===== config.mk =====
export PLATFORM = asap7
export DESIGN_NAME = controlador_necessidades
export DESIGN_NICKNAME = d
export VERILOG_FILES = /design/src/rtl/controlador_necessidades_pkg.sv /design/src/rtl/divisor_tick.sv /design/src/rtl/controlador_necessidades.sv
export SDC_FILE = /design/constraint.sdc
export NUM_CORES = 1
export LEC_CHECK = 0
export BUFFER_PORTS_ARGS = -buffer_cell BUFx2_ASAP7_75t_R
export CAP_MARGIN = 20
export CORE_MARGIN = 0.5
export CORE_UTILIZATION = 45
export CORNER = BC
export CTS_CLUSTER_SIZE = 40
export DETAILED_ROUTE_END_ITERATION = 16
export PLACE_DENSITY_LB_ADDON = 0.3
export SLEW_MARGIN = 15
export SYNTH_ARGS = -nofsm -noshare
export SYNTH_HDL_FRONTEND = slang
export SYNTH_SLANG_ARGS = --single-unit

===== constraint.sdc =====
# times in ps, capacitances in fF
create_clock -name clk -period 300 [get_ports clk]
set_input_delay 60 -clock clk [delete_from_list [all_inputs] [get_ports clk]]
set_output_delay 60 -clock clk [all_outputs]
set_load 10 [all_outputs]

===== src/rtl/controlador_necessidades_pkg.sv =====
// Shared definitions for the needs-update engine: estado codes (shared with the
// state controller), need width and the saturating add/sub helper.
package controlador_necessidades_pkg;

   localparam int unsigned NeedW = 8;

   // estado codes driven by the state controller
   localparam logic [4:0] EstIntro     = 5'b00000;
   localparam logic [4:0] EstIdle      = 5'b00001;
   localparam logic [4:0] EstDormindo  = 5'b00010;
   localparam logic [4:0] EstComendo   = 5'b00100;
   localparam logic [4:0] EstDandoAula = 5'b01000;
   localparam logic [4:0] EstMorto     = 5'b10000;

   localparam logic [NeedW:0] NeedMax = {1'b0, {NeedW{1'b1}}};

   // 9-bit add or subtract that clamps to [0, 255] instead of wrapping
   function automatic logic [NeedW-1:0] sat_update(input logic [NeedW-1:0] val,
                                                   input logic [NeedW:0]   delta,
                                                   input logic             sub);
      logic [NeedW:0] ext;
      logic [NeedW:0] res;
      ext = {1'b0, val};
      if (sub) begin
         if (delta > ext) res = '0;
         else             res = ext - delta;
      end else begin
         res = ext + delta;
         if (res > NeedMax) res = NeedMax;
      end
      return res[NeedW-1:0];
   endfunction

endpackage


===== src/rtl/divisor_tick.sv =====
// Free-running TICK_W-bit prescaler; tick is high for the one cycle in which the
// counter is all-ones, giving one update every 2^TICK_W clocks.
module divisor_tick #(
   parameter int unsigned TICK_W = 22
) (
   input  logic clk,
   input  logic rst,
   output logic tick
);

   logic [TICK_W-1:0] cnt_q;

   // Prescaler counter, wraps naturally
   always_ff @(posedge clk or posedge rst) begin
      if (rst) cnt_q <= '0;
      else     cnt_q <= cnt_q + {{(TICK_W-1){1'b0}}, 1'b1};
   end

   assign tick = &cnt_q;

endmodule


===== src/rtl/controlador_necessidades.sv =====
// Needs-update engine: on each prescaled tick, raises the need served by the
// current activity and decays the others, with saturation at 0 and 255.
// Optional feature macro: NECESSIDADES_MORTE_EN enables the sticky death flag
// `morto` and freezes all needs once it is set.
module controlador_necessidades
   import controlador_necessidades_pkg::*;
#(
   parameter int unsigned     TICK_W      = 22,
   parameter logic [NeedW-1:0] VAL_INICIAL = 8'd128,
   parameter logic [NeedW-1:0] INC         = 8'd8,
   parameter logic [NeedW-1:0] DEC         = 8'd1
) (
   input  logic             clk,
   input  logic             rst,
   input  logic [4:0]       estado,
   output logic [NeedW-1:0] fome,
   output logic [NeedW-1:0] felicidade,
   output logic [NeedW-1:0] sono,
   output logic             morto,
   output logic             tick
);

   localparam logic [NeedW:0] IncX  = {1'b0, INC};
   localparam logic [NeedW:0] DecX  = {1'b0, DEC};
   localparam logic [NeedW:0] Dec2X = {DEC, 1'b0};

   logic [NeedW-1:0] fome_q, fome_d;
   logic [NeedW-1:0] felicidade_q, felicidade_d;
   logic [NeedW-1:0] sono_q, sono_d;
   logic             upd;

   divisor_tick #(
      .TICK_W (TICK_W)
   ) u_divisor_tick (
      .clk  (clk),
      .rst  (rst),
      .tick (tick)
   );

   // Candidate need values for this tick, selected by the sampled activity
   always_comb begin
      fome_d       = fome_q;
      felicidade_d = felicidade_q;
      sono_d       = sono_q;
      case (estado)
         EstIntro: begin
            fome_d       = VAL_INICIAL;
            felicidade_d = VAL_INICIAL;
            sono_d       = VAL_INICIAL;
         end
         EstIdle: begin
            fome_d       = sat_update(fome_q, DecX, 1'b1);
            felicidade_d = sat_update(felicidade_q, DecX, 1'b1);
            sono_d       = sat_update(sono_q, DecX, 1'b1);
         end
         EstComendo: begin
            fome_d       = sat_update(fome_q, IncX, 1'b0);
            felicidade_d = sat_update(felicidade_q, DecX, 1'b1);
            sono_d       = sat_update(sono_q, DecX, 1'b1);
         end
         EstDormindo: begin
            sono_d       = sat_update(sono_q, IncX, 1'b0);
            fome_d       = sat_update(fome_q, DecX, 1'b1);
            felicidade_d = sat_update(felicidade_q, DecX, 1'b1);
         end
         EstDandoAula: begin
            felicidade_d = sat_update(felicidade_q, IncX, 1'b0);
            fome_d       = sat_update(fome_q, Dec2X, 1'b1);
            sono_d       = sat_update(sono_q, Dec2X, 1'b1);
         end
         // EstMorto and any unlisted or multi-hot code: hold
         default: ;
      endcase
   end

`ifdef NECESSIDADES_MORTE_EN
   logic morto_q, morto_d;

   assign upd = tick & ~morto_q;

   // Death latches when an applied update leaves any need empty
   always_comb begin
      morto_d = morto_q;
      if (upd && (fome_d == '0 || felicidade_d == '0 || sono_d == '0)) morto_d = 1'b1;
   end

   // Sticky death flag, cleared only by reset
   always_ff @(posedge clk or posedge rst) begin
      if (rst) morto_q <= 1'b0;
      else     morto_q <= morto_d;
   end

   assign morto = morto_q;
`else
   assign upd   = tick;
   assign morto = 1'b0;
`endif

   // Need registers advance only on enabled tick edges
   always_ff @(posedge clk or posedge rst) begin
      if (rst) begin
         fome_q       <= VAL_INICIAL;
         felicidade_q <= VAL_INICIAL;
         sono_q       <= VAL_INICIAL;
      end else if (upd) begin
         fome_q       <= fome_d;
         felicidade_q <= felicidade_d;
         sono_q       <= sono_d;
      end
   end

   assign fome       = fome_q;
   assign felicidade = felicidade_q;
   assign sono       = sono_q;

endmodule


# Word level (Yosys, flattened, before mapping)
# Index checks and enable logic that the tools add are counted.
[totals]
ff_bits = 46
inputBits = 7
output_inout_bits = 26
wordCells = 47
[classes]
addsub = 9
magnitude_cmp = 8
eq_ne = 4
n_mux = 11
n_reduce_logical = 11
[op_table]
columns = ["cell", "n"]
rows = [
  ["$reduce_and A23 Y1", 3],
  ["$mux W8", 8],
  ["$pmux W8 S4", 2],
  ["$add A8 B4 Y9 const B", 3],
  ["$gt A9 B8 Y1 const B", 3],
  ["$gt A1 B8 Y1 const A", 3],
  ["$pmux W8 S3", 1],
  ["$sub A8 B1 Y8 const B", 3],
  ["$add A22 B1 Y22 const B", 1],
  ["$reduce_and A22 Y1", 1],
  ["$gt A2 B8 Y1 const A", 2],
  ["$sub A8 B2 Y8 const B", 2],
  ["$reduce_bool A4 Y1", 2],
  ["$eq A5 B1 Y1 const B", 1],
  ["$eq A5 B2 Y1 const B", 1],
  ["$eq A5 B3 Y1 const B", 1],
  ["$eq A5 B4 Y1 const B", 1],
  ["$logic_not A5 Y1", 1],
  ["$reduce_or A2 Y1", 2],
  ["$reduce_bool A3 Y1", 1],
  ["$reduce_or A3 Y1", 1],
]

# Longest topological paths before layout
# Gate-level depths: netlist (run 1).
[logic_depth]
depth_word = 4
depth_mapped = 8
depth_no_buf = 5

# Hierarchy
# Synthesis (run 1) repeated with hierarchy kept, for this count alone.
[unflattened]
cells_unflattened = 364
area_unflattened_um2 = 49.616
[modules_own_cells]
columns = ["mod", "n_inst", "cells_each", "area_each_um2", "seq_area_each_um2"]
rows = [
  ["controlador_necessidades", 1, 286, 35.182, 9.098],
  ["divisor_tick", 1, 78, 14.434, 8.340],
]

# Least setup slack after synthesis (run 1)
# No wires, ideal clock.
[synth_timing]
path_type = "input port to flip-flop"
from = "input port estado[2]"
to = "register sono_q[6] (netlist: sono[6])"
setup_ps = 15.4
t_arrival_ps = 243.6
required_time_ps = 284.6
setup_slack_ps = 41.0
cell_stages = 7
n_path_buf = 2
cell_sequence = "BUFx3 OR4x1 OA211x2 OR4x2 BUFx6f OR4x1 NAND3x1"
[synth_via]
elab_chain_len = 4
elab_cells_between_ends = 9
classes_between = "eq/ne: 4; mux: 1; reduce/logical: 4"
[synth_lines]
columns = ["item", "line", "text"]
rows = [
  ["from (decl)", "controlador_necessidades.sv:15", "input logic [4:0] estado,"],
  ["$eq A5 B3 Y1 or $eq A5 B1 Y1 (tied branches)", "controlador_necessidades.sv:45", "case (estado)"],
  ["$reduce_or A2 Y1 (no source line)", "n/a", ""],
  ["$reduce_bool A4 Y1 (no source line)", "n/a", ""],
  ["$reduce_and A23 Y1 (no source line)", "n/a", ""],
  ["to (signal assigned)", "controlador_necessidades.sv:108", "sono_q <= sono_d;"],
  ["to (decl)", "controlador_necessidades.sv:29", "logic [NeedW-1:0] sono_q, sono_d;"],
]
# Several ways; a longest one is shown, not always the timed one.
# A chain may end at the register's enable or synchronous reset.

# Worst setup path in the final report (run 1)
[layout_timing]
from = "register u_divisor_tick.cnt_q[2]"
to = "output port tick"
[layout_via]
elab_chain_len = 1
[layout_lines]
columns = ["item", "line", "text"]
rows = [
  ["from (decl)", "divisor_tick.sv:11", "logic [TICK_W-1:0] cnt_q;"],
  ["from (signal assigned)", "divisor_tick.sv:16", "else cnt_q <= cnt_q + {{(TICK_W-1){1'b0}}, 1'b1};"],
  ["$reduce_and A22 Y1", "divisor_tick.sv:19", "assign tick = &cnt_q;"],
  ["to (decl)", "controlador_necessidades.sv:20", "output logic tick"],
]
# Every way passes these cells.

==> results of run 1 <==
[cell type report]
type	instances	area, sq um
clock buffer	7	0.8311
multi-input combinational	259	28.81
fill	563	51.02
tap	76	2.216
timing repair buffer	41	3.208
tie	47	2.056
sequential	46	17.44
inverter	31	1.356
[kinds of logic (layout without fill, tap and decap cells)]
| kind of cell | count (synthesis) | in the layout | synth area share [%] |
|---|---|---|---|
| xor gates and xnor gates | 27 | 27 | 8.746 |
| DFF | 46 | 46 | 35.22 |
| and+or+nand+nor | 134 | 134 | 25.24 |
| buffers and inverters | 56 | 79 | 6.714 |
| adders and majority gates | 1 | 1 | 0.2650 |
| AOI/OAI and AO/OA | 97 | 97 | 23.65 |
| other | 2 | 47 | 0.1767 |
[cell usage in the layout, fill, tap and decap left out, types with 2 or more instances in the layout]
master | Yosys | layout
BUFx3 | 5 | 10
AOI211x1 | 3 | 3
AND3x1 | 17 | 17
AOI22x1 | 5 | 5
AND4x1 | 6 | 6
DFFASRHQNx1 | 46 | 46
NOR2x1 | 16 | 16
BUFx12 | 0 | 2
OA21x2 | 17 | 17
INVx1 | 31 | 31
OR3x1 | 25 | 25
BUFx2 | 19 | 35
AND5x1 | 3 | 3
OA211x2 | 3 | 3
AO22x1 | 3 | 3
AND2x2 | 19 | 19
AO221x1 | 9 | 9
OAI22x1 | 2 | 2
NAND2x1 | 12 | 12
AO32x1 | 5 | 5
XOR2x2 | 15 | 15
AOI21x1 | 12 | 12
TIEHIx1 | 1 | 46
AO21x1 | 20 | 20
NOR3x1 | 3 | 2
OR4x1 | 15 | 15
OA22x2 | 5 | 5
AO211x2 | 2 | 2
OAI21x1 | 9 | 9
XNOR2x2 | 12 | 12
OR2x2 | 14 | 14
[routing by layer]
layer,track usage [%],vias up,part of all wire (%)
M7,0,-,0
M6,0,0,0
M5,1.991,0,2.1
M4,1.656,23,7.1
M3,17.71,198,52
M2,21.37,2076,39
M1,-,1375,-
[stage by stage]
stage	utilization [%]	setup slack, ps
after floorplan	-	41.00
after global placement	51.20	30.15
after detailed placement	51.20	24.84
after CTS	52.17	0.06253
after global routing	52.29	0.8697
final	52.29	9.497
[path summary, 6_finish.rpt]
path,cells after the start,end,start,slack [ps]
max in group asynchronous,3,sono[3]$_DFFE_PP0P_,rst,188
worst max-delay path,4,tick,u_divisor_tick.cnt_q[2]$_DFF_PP0_,9
worst min-delay path,1,u_divisor_tick.cnt_q[21]$_DFF_PP0_,u_divisor_tick.cnt_q[21]$_DFF_PP0_,40
min in group asynchronous,2,sono[5]$_DFFE_PP0P_,rst,48
worst min register to register,1,u_divisor_tick.cnt_q[21]$_DFF_PP0_,u_divisor_tick.cnt_q[21]$_DFF_PP0_,40
worst max register to register,6,felicidade[0]$_DFFE_PP0P_,u_divisor_tick.cnt_q[2]$_DFF_PP0_,25
[power by group]
group          internal (mW)  leakage (nW)  total [mW]  switching [mW]
Combinational         0.0480          25.3       0.126          0.0780
Sequential             0.163          5.06       0.178          0.0146
Clock                 0.0680         0.674       0.142          0.0736
Total                  0.279          31.1       0.445           0.166
[cell usage after synthesis, drive strengths merged, types with 2 or more instances]
cell type / instances / area, sq um
AOI22: 5 / 0.7290
OAI21: 9 / 1.050
OA22: 5 / 0.7290
NAND2: 12 / 1.050
XNOR2: 12 / 1.925
AOI211: 3 / 0.5249
NOR3: 3 / 0.4811
OR2: 14 / 1.225
AO211: 2 / 0.4666
BUF: 25 / 1.968
AO22: 3 / 0.3937
OA211: 3 / 0.3499
INV: 31 / 1.356
NOR2: 16 / 1.400
OR5: 2 / 0.2333
AND2: 19 / 1.662
AO32: 5 / 0.5832
OA21: 17 / 1.735
DFFASRHQN: 46 / 17.44
AND5: 3 / 0.3499
XOR2: 15 / 2.406
AO221: 9 / 1.312
AND4: 6 / 0.6124
AO21: 20 / 1.750
OR4: 16 / 1.648
OAI22: 2 / 0.2916
AOI21: 12 / 1.400
AND3: 17 / 1.487
OR3: 25 / 2.187
[sequential cells by signal (all words and copies together), names as in the netlist]
register	cells
u_divisor_tick.cnt_q	22
felicidade	8
fome	8
sono	8
[timing repair]
item / 4_1_cts / 5_1_grt
cloned: 0 / 0
setup buffers: 2 / 0
gates resized for setup: 2 / 1
pin swaps: 0 / 0
endpoints found under the setup margin: 1 / 1
hold buffers: 0 / 0
[critical path: stages, from the launching register on]
cell and delay, ps:
DFFASRHQNx1 53, OR4x1 37, OR5x2 53, NOR3x2 20, BUFx3 25
==> flow_summary.json, run 1 <==
{
  "powerDensity_nw_per_um2": 7960,
  "wire_per_inst_microns": 1.850,
  "synthFlopType": "DFFASRHQNx1",
  "clockBufferDepth": 2,
  "numPortBuffers": 31,
  "drt-pass1-iter-count": 4,
  "max_slew_margin_pct": 56.23,
  "total_power_uw": 445.1,
  "cts_root_buf": "BUFx2",
  "status": "finished, final reports clean",
  "clkLatencyLatePin_ps": 41,
  "synthArstFlopShare_pct": 100.0,
  "nets": 438,
  "wl_microns": 938,
  "antenna_cells": 0,
  "skew_ps": 3.942,
  "cp-start-kind": "flip-flop",
  "syn_to_final_growth_pct": 12.93,
  "worstHoldPathType": "reg2reg",
  "grt_pass1_vias": 3336,
  "timing.final.crit_share_pct": 96.83,
  "clk_pin_slew_ps": 30,
  "drv_cap": 0,
  "setup-violations-final": 0,
  "required_ps": 240,
  "drive_gt1_share_pct": 32.71,
  "cts_made_buffers": 5,
  "overflow": 0,
  "wl_m4_microns": 67,
  "drt-m2-wl_microns": 366,
  "yosysSeqAreaShare_pct": 35.22,
  "track_usage_pct": 8.740,
  "leakage_nw": 31.07,
  "via_per_inst": 7.243,
  "timing.hold.ws_ps": 39.65,
  "cp-end-kind": "output pin",
  "clock-sinks": 46,
  "grt_setup_unrepaired": "no",
  "routabilityCongestion": 0.5664,
  "fp.dieH_microns": 11.49,
  "grt_max_degree": 21,
  "instances_no_fill": 507,
  "period_needed_ps": 290.5,
  "drt_iter0_drc": 97,
  "fmax_mhz": 3442,
  "vias": 3672,
  "ir_worst_vdd_mv": 2.874,
  "yosys.cell_types.count": 38,
  "stdcell_area_sq_um": 55.91,
  "post-dp-hpwl_microns": 702.6,
  "wl_m3_microns": 484,
  "grt_pass1_wl_microns": 1554,
  "initial_utilization_pct": 46.31,
  "worst_ep_arrival_time_ps": 231,
  "fin_setup_tns_ps": 0,
  "syn_area_sq_um": 49.51,
  "core_sq_um": 106.9,
  "syn_area_per_cell_sq_um": 0.1364,
  "fp.dieW_microns": 11.49,
  "ant_nets": 0,
  "synth_seq_cells": 46,
  "cts_htree_levels": 2,
  "ios": 33,
  "netlist_instances": 363,
  "maxSlewViolCount": 0,
  "critPathKind": "reg2out",
  "cts_tree": "done",
  "place_inst": 498,
  "dpl_cell_area_sq_um": 54.75,
  "finalHoldViolCount": 0,
  "rows": 38,
  "dieArea_sq_um": 132.0,
  "drc": 0,
  "yosysWarnings": 1,
  "cp_max_fo": 7,
  "worstMarginPinSlew_ps": 140.1
}
Power figures use the tool's default switching activity.
==> run 2, diff against run 1 <==
--- a/config.mk
+++ b/config.mk
@@ -7,9 +7,9 @@
 export LEC_CHECK = 0
 export BUFFER_PORTS_ARGS = -buffer_cell BUFx2_ASAP7_75t_R
 export CAP_MARGIN = 20
-export CORE_MARGIN = 0.5
 export CORE_UTILIZATION = 45
 export CORNER = BC
+export CTS_BUF_LIST = BUFx4_ASAP7_75t_R BUFx8_ASAP7_75t_R
 export CTS_CLUSTER_SIZE = 40
 export DETAILED_ROUTE_END_ITERATION = 16
 export PLACE_DENSITY_LB_ADDON = 0.3
==> flow_summary.json, run 2 (same netlist as run 1, synthesis figures left out) <==
{
  "drive_gt1_share_pct": 32.87,
  "nets": 441,
  "cts_root_buf": "BUFx4",
  "wl_m3_microns": 492,
  "timing.hold.ws_ps": 37.61,
  "wire_per_inst_microns": 1.886,
  "skew_ps": 2.887,
  "worstMarginPinSlew_ps": 107.6,
  "reg2reg_from": "u_divisor_tick.cnt_q[16]$_DFF_PP0_",
  "cts_made_buffers": 5,
  "grt_max_degree": 20,
  "via_per_inst": 7.135,
  "ir_worst_vdd_mv": 2.607,
  "drt_iter0_drc": 102,
  "cp-end-kind": "output pin",
  "syn_to_final_growth_pct": 12.99,
  "numPortBuffers": 31,
  "grt_pass1_vias": 3390,
  "drt-pass1-iter-count": 3,
  "timing.final.crit_share_pct": 96.56,
  "finalHoldViolCount": 0,
  "routabilityCongestion": 0.5484,
  "critPathKind": "reg2out",
  "powerDensity_nw_per_um2": 7727,
  "layout_common_cells": "46 x DFFASRHQNx1, 46 x TIEHIx1, 31 x INVx1",
  "place_ws_ps": 30.88,
  "vias": 3646,
  "leakage_nw": 31.29,
  "core_sq_um": 106.9,
  "drc": 0,
  "status": "finished, final reports clean",
  "cp-start-kind": "flip-flop",
  "drv_cap": 0,
  "cts_htree_levels": 2,
  "cp_max_fo": 6,
  "fin_setup_tns_ps": 0,
  "ant_nets": 0,
  "rows": 38,
  "initial_utilization_pct": 46.31,
  "fmax_mhz": 3452,
  "largest_register_ffs": 22,
  "wl_m4_microns": 77,
  "clkLatencyLatePin_ps": 44,
  "nFillCells": 596,
  "crit_start": "u_divisor_tick.cnt_q[5]$_DFF_PP0_",
  "clockBufferDepth": 2,
  "dieArea_sq_um": 156.0,
  "overflow": 0,
  "required_ps": 240,
  "track_usage_pct": 7.817,
  "fp.dieH_microns": 12.49,
  "grt_pass1_wl_microns": 1578,
  "drt-m2-wl_microns": 367,
  "wl_microns": 964,
  "max_slew_margin_pct": 66.38,
  "antenna_cells": 0,
  "fin_ws_ps": 10.31,
  "cts_tree": "done",
  "grt_setup_unrepaired": "no",
  "ios": 33,
  "post-dp-hpwl_microns": 729.8,
  "clock-sinks": 46,
  "fp.dieW_microns": 12.49,
  "ctsHoldBuffers": 0,
  "maxSlewViolCount": 0,
  "top_register": "u_divisor_tick.cnt_q",
  "worst_ep_arrival_time_ps": 230,
  "setup-violations-final": 0,
  "worstHoldPathType": "in2async",
  "period_needed_ps": 289.7,
  "clk_pin_slew_ps": 21
}
run 2: cell count changes in the layout (fill, tap and decap cells not counted), sizes merged:
cell and delta:
INV +3, BUF +1
run 2: final cells by class:
cell class | instances | area, sq um | share of cell area [%]
Multi-Input combinational cell | 259 | 28.66 | 51.24
Sequential cell | 46 | 17.44 | 31.17
Timing Repair Buffer | 44 | 3.470 | 6.203
Tap cell | 76 | 2.216 | 3.961
Tie cell | 47 | 2.056 | 3.675
Inverter | 31 | 1.356 | 2.424
Clock buffer | 5 | 0.5103 | 0.9122
Clock inverter | 3 | 0.2333 | 0.4170
run 2: path summary, 6_finish.rpt:
| check | slack (ps) | end | depth (start not counted) |
|---|---|---|---|
| max | 10 | tick | 5 |
| min | 38 | fome[4]$_DFFE_PP0P_ | 2 |
| max reg2reg | 44 | fome[5]$_DFFE_PP0P_ | 5 |
| min reg2reg | 39 | u_divisor_tick.cnt_q[15]$_DFF_PP0_ | 1 |
| max in group asynchronous | 200 | u_divisor_tick.cnt_q[6]$_DFF_PP0_ | 3 |
| min in group clk | 39 | u_divisor_tick.cnt_q[15]$_DFF_PP0_ | 1 |
run 2: worst max-delay path, stage by stage (launching register included):
cell and delay [ps]:
DFFASRHQNx1 54, OR4x1 32, OR5x1 39, BUFx3 21
NOR3x1 13, BUFx3 23
run 2: timing repair:
| item | CTS | global route |
|---|---|---|
| gates resized for setup | 0 | 1 |
| setup buffers | 2 | 1 |
| endpoints found under the setup margin | 1 | 1 |
| pin swaps | 0 | 0 |
run 2: metrics by stage:
step / util, % / std cells / cell area, sq um / power (mW)
3_5_place_dp: 51.36 / 500 / 54.92 / 0.3077
2_1_floorplan: - / 408 / 51.48 / 0.2906
3_3_place_gp: 51.36 / 500 / 54.92 / 0.3070
5_1_grt: 52.32 / 511 / 55.94 / 0.4460
4_1_cts: 52.22 / 510 / 55.84 / 0.4347
6_report: 52.32 / 511 / 55.94 / 0.4323
run 2: routing by layer:
metal / global-route usage (%) / up-vias / share of wire, %
M1: - / 1383 / -
M2: 17.85 / 2043 / 38
M3: 16.06 / 194 / 51
M4: 2.173 / 26 / 8.0
M5: 1.976 / 0 / 2.8
M6: 0 / 0 / 0
M7: 0 / - / 0
run 2: power by group:
| group | internal, mW | switching (mW) |
|---|---|---|
| clock | 0.0459 | 0.0830 |
| sequential | 0.163 | 0.0145 |
| combinational | 0.0480 | 0.0779 |
| total | 0.257 | 0.175 |
==> run 3, diff against run 2 <==
--- a/config.mk
+++ b/config.mk
@@ -16,4 +16,6 @@
 export SLEW_MARGIN = 15
 export SYNTH_ARGS = -nofsm -noshare
 export SYNTH_HDL_FRONTEND = slang
+export SYNTH_HIERARCHICAL = 1
+export SYNTH_MINIMUM_KEEP_SIZE = 0
 export SYNTH_SLANG_ARGS = --single-unit
==> flow_summary.json, run 3 <==
{
  "ant_nets": 0,
  "nFillCells": 592,
  "ir_worst_vdd_mv": 2.376,
  "core_sq_um": 106.9,
  "worst_ep_arrival_time_ps": 322,
  "cp-end-kind": "flip-flop",
  "rrSetupSlack_ps": 9,
  "cp_max_fo": 14,
  "nets": 449,
  "setup-violations-final": 0,
  "routabilityCongestion": 0.5187,
  "synth_area_leaders": "DFFASRHQNx1 35%, XOR2x2 4.8%, AO21x1 3.9%",
  "fmax_mhz": 3439,
  "yosysMostFrequentCell": "DFFASRHQNx1",
  "grt_pass1_vias": 3357,
  "vias": 3730,
  "cts_htree_levels": 2,
  "m3_usage_pct": 15.60,
  "clock-sinks": 46,
  "syn_to_final_growth_pct": 13.87,
  "top_register": "u_divisor_tick/cnt_q",
  "total_power_uw": 357.8,
  "yosysWarnings": 33,
  "fin_setup_tns_ps": 0,
  "max_slew_margin_pct": 57.97,
  "largest_register_ffs": 22,
  "grt.busiest_layer": "M2",
  "r2r_end": "fome[4]$_DFFE_PP0P_",
  "cts_made_buffers": 5,
  "numPortBuffers": 31,
  "yosysSeqAreaShare_pct": 35.15,
  "grt_setup_unrepaired": "no",
  "drv_cap": 0,
  "fin_util_pct": 52.84,
  "grt_max_degree": 23,
  "maxSlewViolCount": 0,
  "leakage_nw": 34.23,
  "synth_seq_cells": 46,
  "powerDensity_nw_per_um2": 6333,
  "ys_top_cells_by_count": "46 x DFFASRHQNx1, 39 x INVx1, 22 x AO21x1",
  "stdcell_area_sq_um": 56.50,
  "overflow": 0,
  "m2_usage_pct": 19.18,
  "worstMarginPinSlew_ps": 134.5,
  "yosysTopAreaCellShare_pct": 35.15,
  "syn_area_sq_um": 49.62,
  "clkLatencyLatePin_ps": 44,
  "clockBufferDepth": 2,
  "yosys.cell_types.count": 40,
  "grt_util_m4_pct": 2.016,
  "synthFlopType": "DFFASRHQNx1",
  "status": "finished, final reports clean",
  "synthArstFlopShare_pct": 100.0,
  "cts_tree": "done",
  "fp.dieW_microns": 12.50,
  "drc": 0,
  "reg2reg_from": "u_divisor_tick/cnt_q[3]$_DFF_PP0_",
  "track_usage_pct": 7.879,
  "dpl_cell_area_sq_um": 55.56,
  "fp.dieH_microns": 12.50,
  "netlist_instances": 364,
  "skew_ps": 2.870,
  "finalHoldViolCount": 0,
  "required_ps": 331,
  "ctsHoldBuffers": 0,
  "antenna_cells": 0,
  "wl_microns": 969,
  "drt-pass1-iter-count": 4,
  "critPathKind": "reg2reg",
  "worstRegToRegCells": 10,
  "worstHoldPathType": "in2async",
  "initial_utilization_pct": 46.40,
  "timing.final.crit_share_pct": 96.94,
  "via_per_inst": 7.187,
  "post-dp-hpwl_microns": 728.2,
  "cp-start-kind": "flip-flop",
  "syn_area_per_cell_sq_um": 0.1363,
  "rows": 38,
  "drive_gt1_share_pct": 32.28,
  "period_needed_ps": 290.8,
  "yosys.area.top_type": "DFFASRHQNx1",
  "dieArea_sq_um": 156.3,
  "ios": 33,
  "drt_iter0_drc": 87,
  "wire_per_inst_microns": 1.867,
  "cts_root_buf": "BUFx4",
  "grt_pass1_wl_microns": 1584,
  "layout_common_cells": "46 x DFFASRHQNx1, 46 x TIEHIx1, 38 x INVx1",
  "clk_pin_slew_ps": 21
}
[run 3: cell types whose count changed after synthesis, sizes merged, moves of 5 or more]
cell / before / now
AND3: 17 / 11
INV: 31 / 39
OR3: 25 / 19
NAND2: 12 / 19
OAI22: 2 / 8
OR4: 16 / 10
OAI21: 9 / 14
[run 3: cell families after synthesis]
family	count (synthesis)	share of synthesized area (%)
buffers and inverters	64	8.199
XOR/XNOR	24	7.758
adder cells (fa/ha/maj)	2	0.5289
flip-flops	46	35.15
AO/OA/AOI/OAI	105	25.24
other	3	0.2645
AND/OR/NAND/NOR	120	22.86
[run 3: critical path, stage by stage, from the launching register on]
cell and delay [ps]:
DFFASRHQNx1 48, OR4x1 30, OR3x1 24, OR4x1 34, NOR2x2 11, INVx2 9
OR5x1 43, NAND2x1 21, BUFx6f 21, AND2x4 15, AO221x1 20
[run 3: what timing repair did]
item,4_1_cts,5_1_grt
resized for setup,0,1
endpoints found under the setup margin,0,1
setup buffers,0,2
[run 3: metrics by stage]
step,hold WS (ps),worst slack [ps],instances
4_1_cts,45.47,4.533,517
5_1_grt,46.90,1.065,519
2_1_floorplan,40.96,-33.27,408
3_3_place_gp,45.37,15.56,509
3_5_place_dp,46.92,11.25,509
6_report,44.87,9.186,519
[run 3: area by class of cell]
cell class / instances / area [sq um] / share of cell area (%)
clock buffers: 5 / 0.5103 / 0.9032
tie cells: 47 / 2.056 / 3.639
clock inverters: 3 / 0.2333 / 0.4129
flip-flops and latches: 46 / 17.44 / 30.86
repair buffers: 52 / 4.170 / 7.381
inverters: 39 / 1.720 / 3.045
multi-input cells: 251 / 28.15 / 49.83
well taps: 76 / 2.216 / 3.923
[run 3: worst max path at each step]
stage	from	endpoint	slack (ps)	cells after the start
global placement	u_divisor_tick/cnt_q[4]$_DFF_PP0_	fome[4]$_DFFE_PP0P_	16	10
finish	u_divisor_tick/cnt_q[3]$_DFF_PP0_	fome[4]$_DFFE_PP0P_	9	10
floorplan	u_divisor_tick/cnt_q[0]$_DFF_PP0_	felicidade[2]$_DFFE_PP0P_	-33	11
detailed placement	u_divisor_tick/cnt_q[4]$_DFF_PP0_	fome[4]$_DFFE_PP0P_	11	10
global route	u_divisor_tick/cnt_q[3]$_DFF_PP0_	fome[4]$_DFFE_PP0P_	1	10
CTS	u_divisor_tick/cnt_q[8]$_DFF_PP0_	tick	5	6
[run 3: report_power, final]
group          internal, mW  switching (mW)  total [mW]
Combinational        0.0197          0.0424      0.0621
Sequential            0.161         0.00662       0.168
Clock                0.0460          0.0822       0.128
Total                 0.227           0.131       0.358
[run 3: per-layer routing]
metal,vias up,wire [microns]
M7,-,0
M6,0,0
M5,0,20
M4,23,99
M3,244,477
M2,2067,372
M1,1396,-
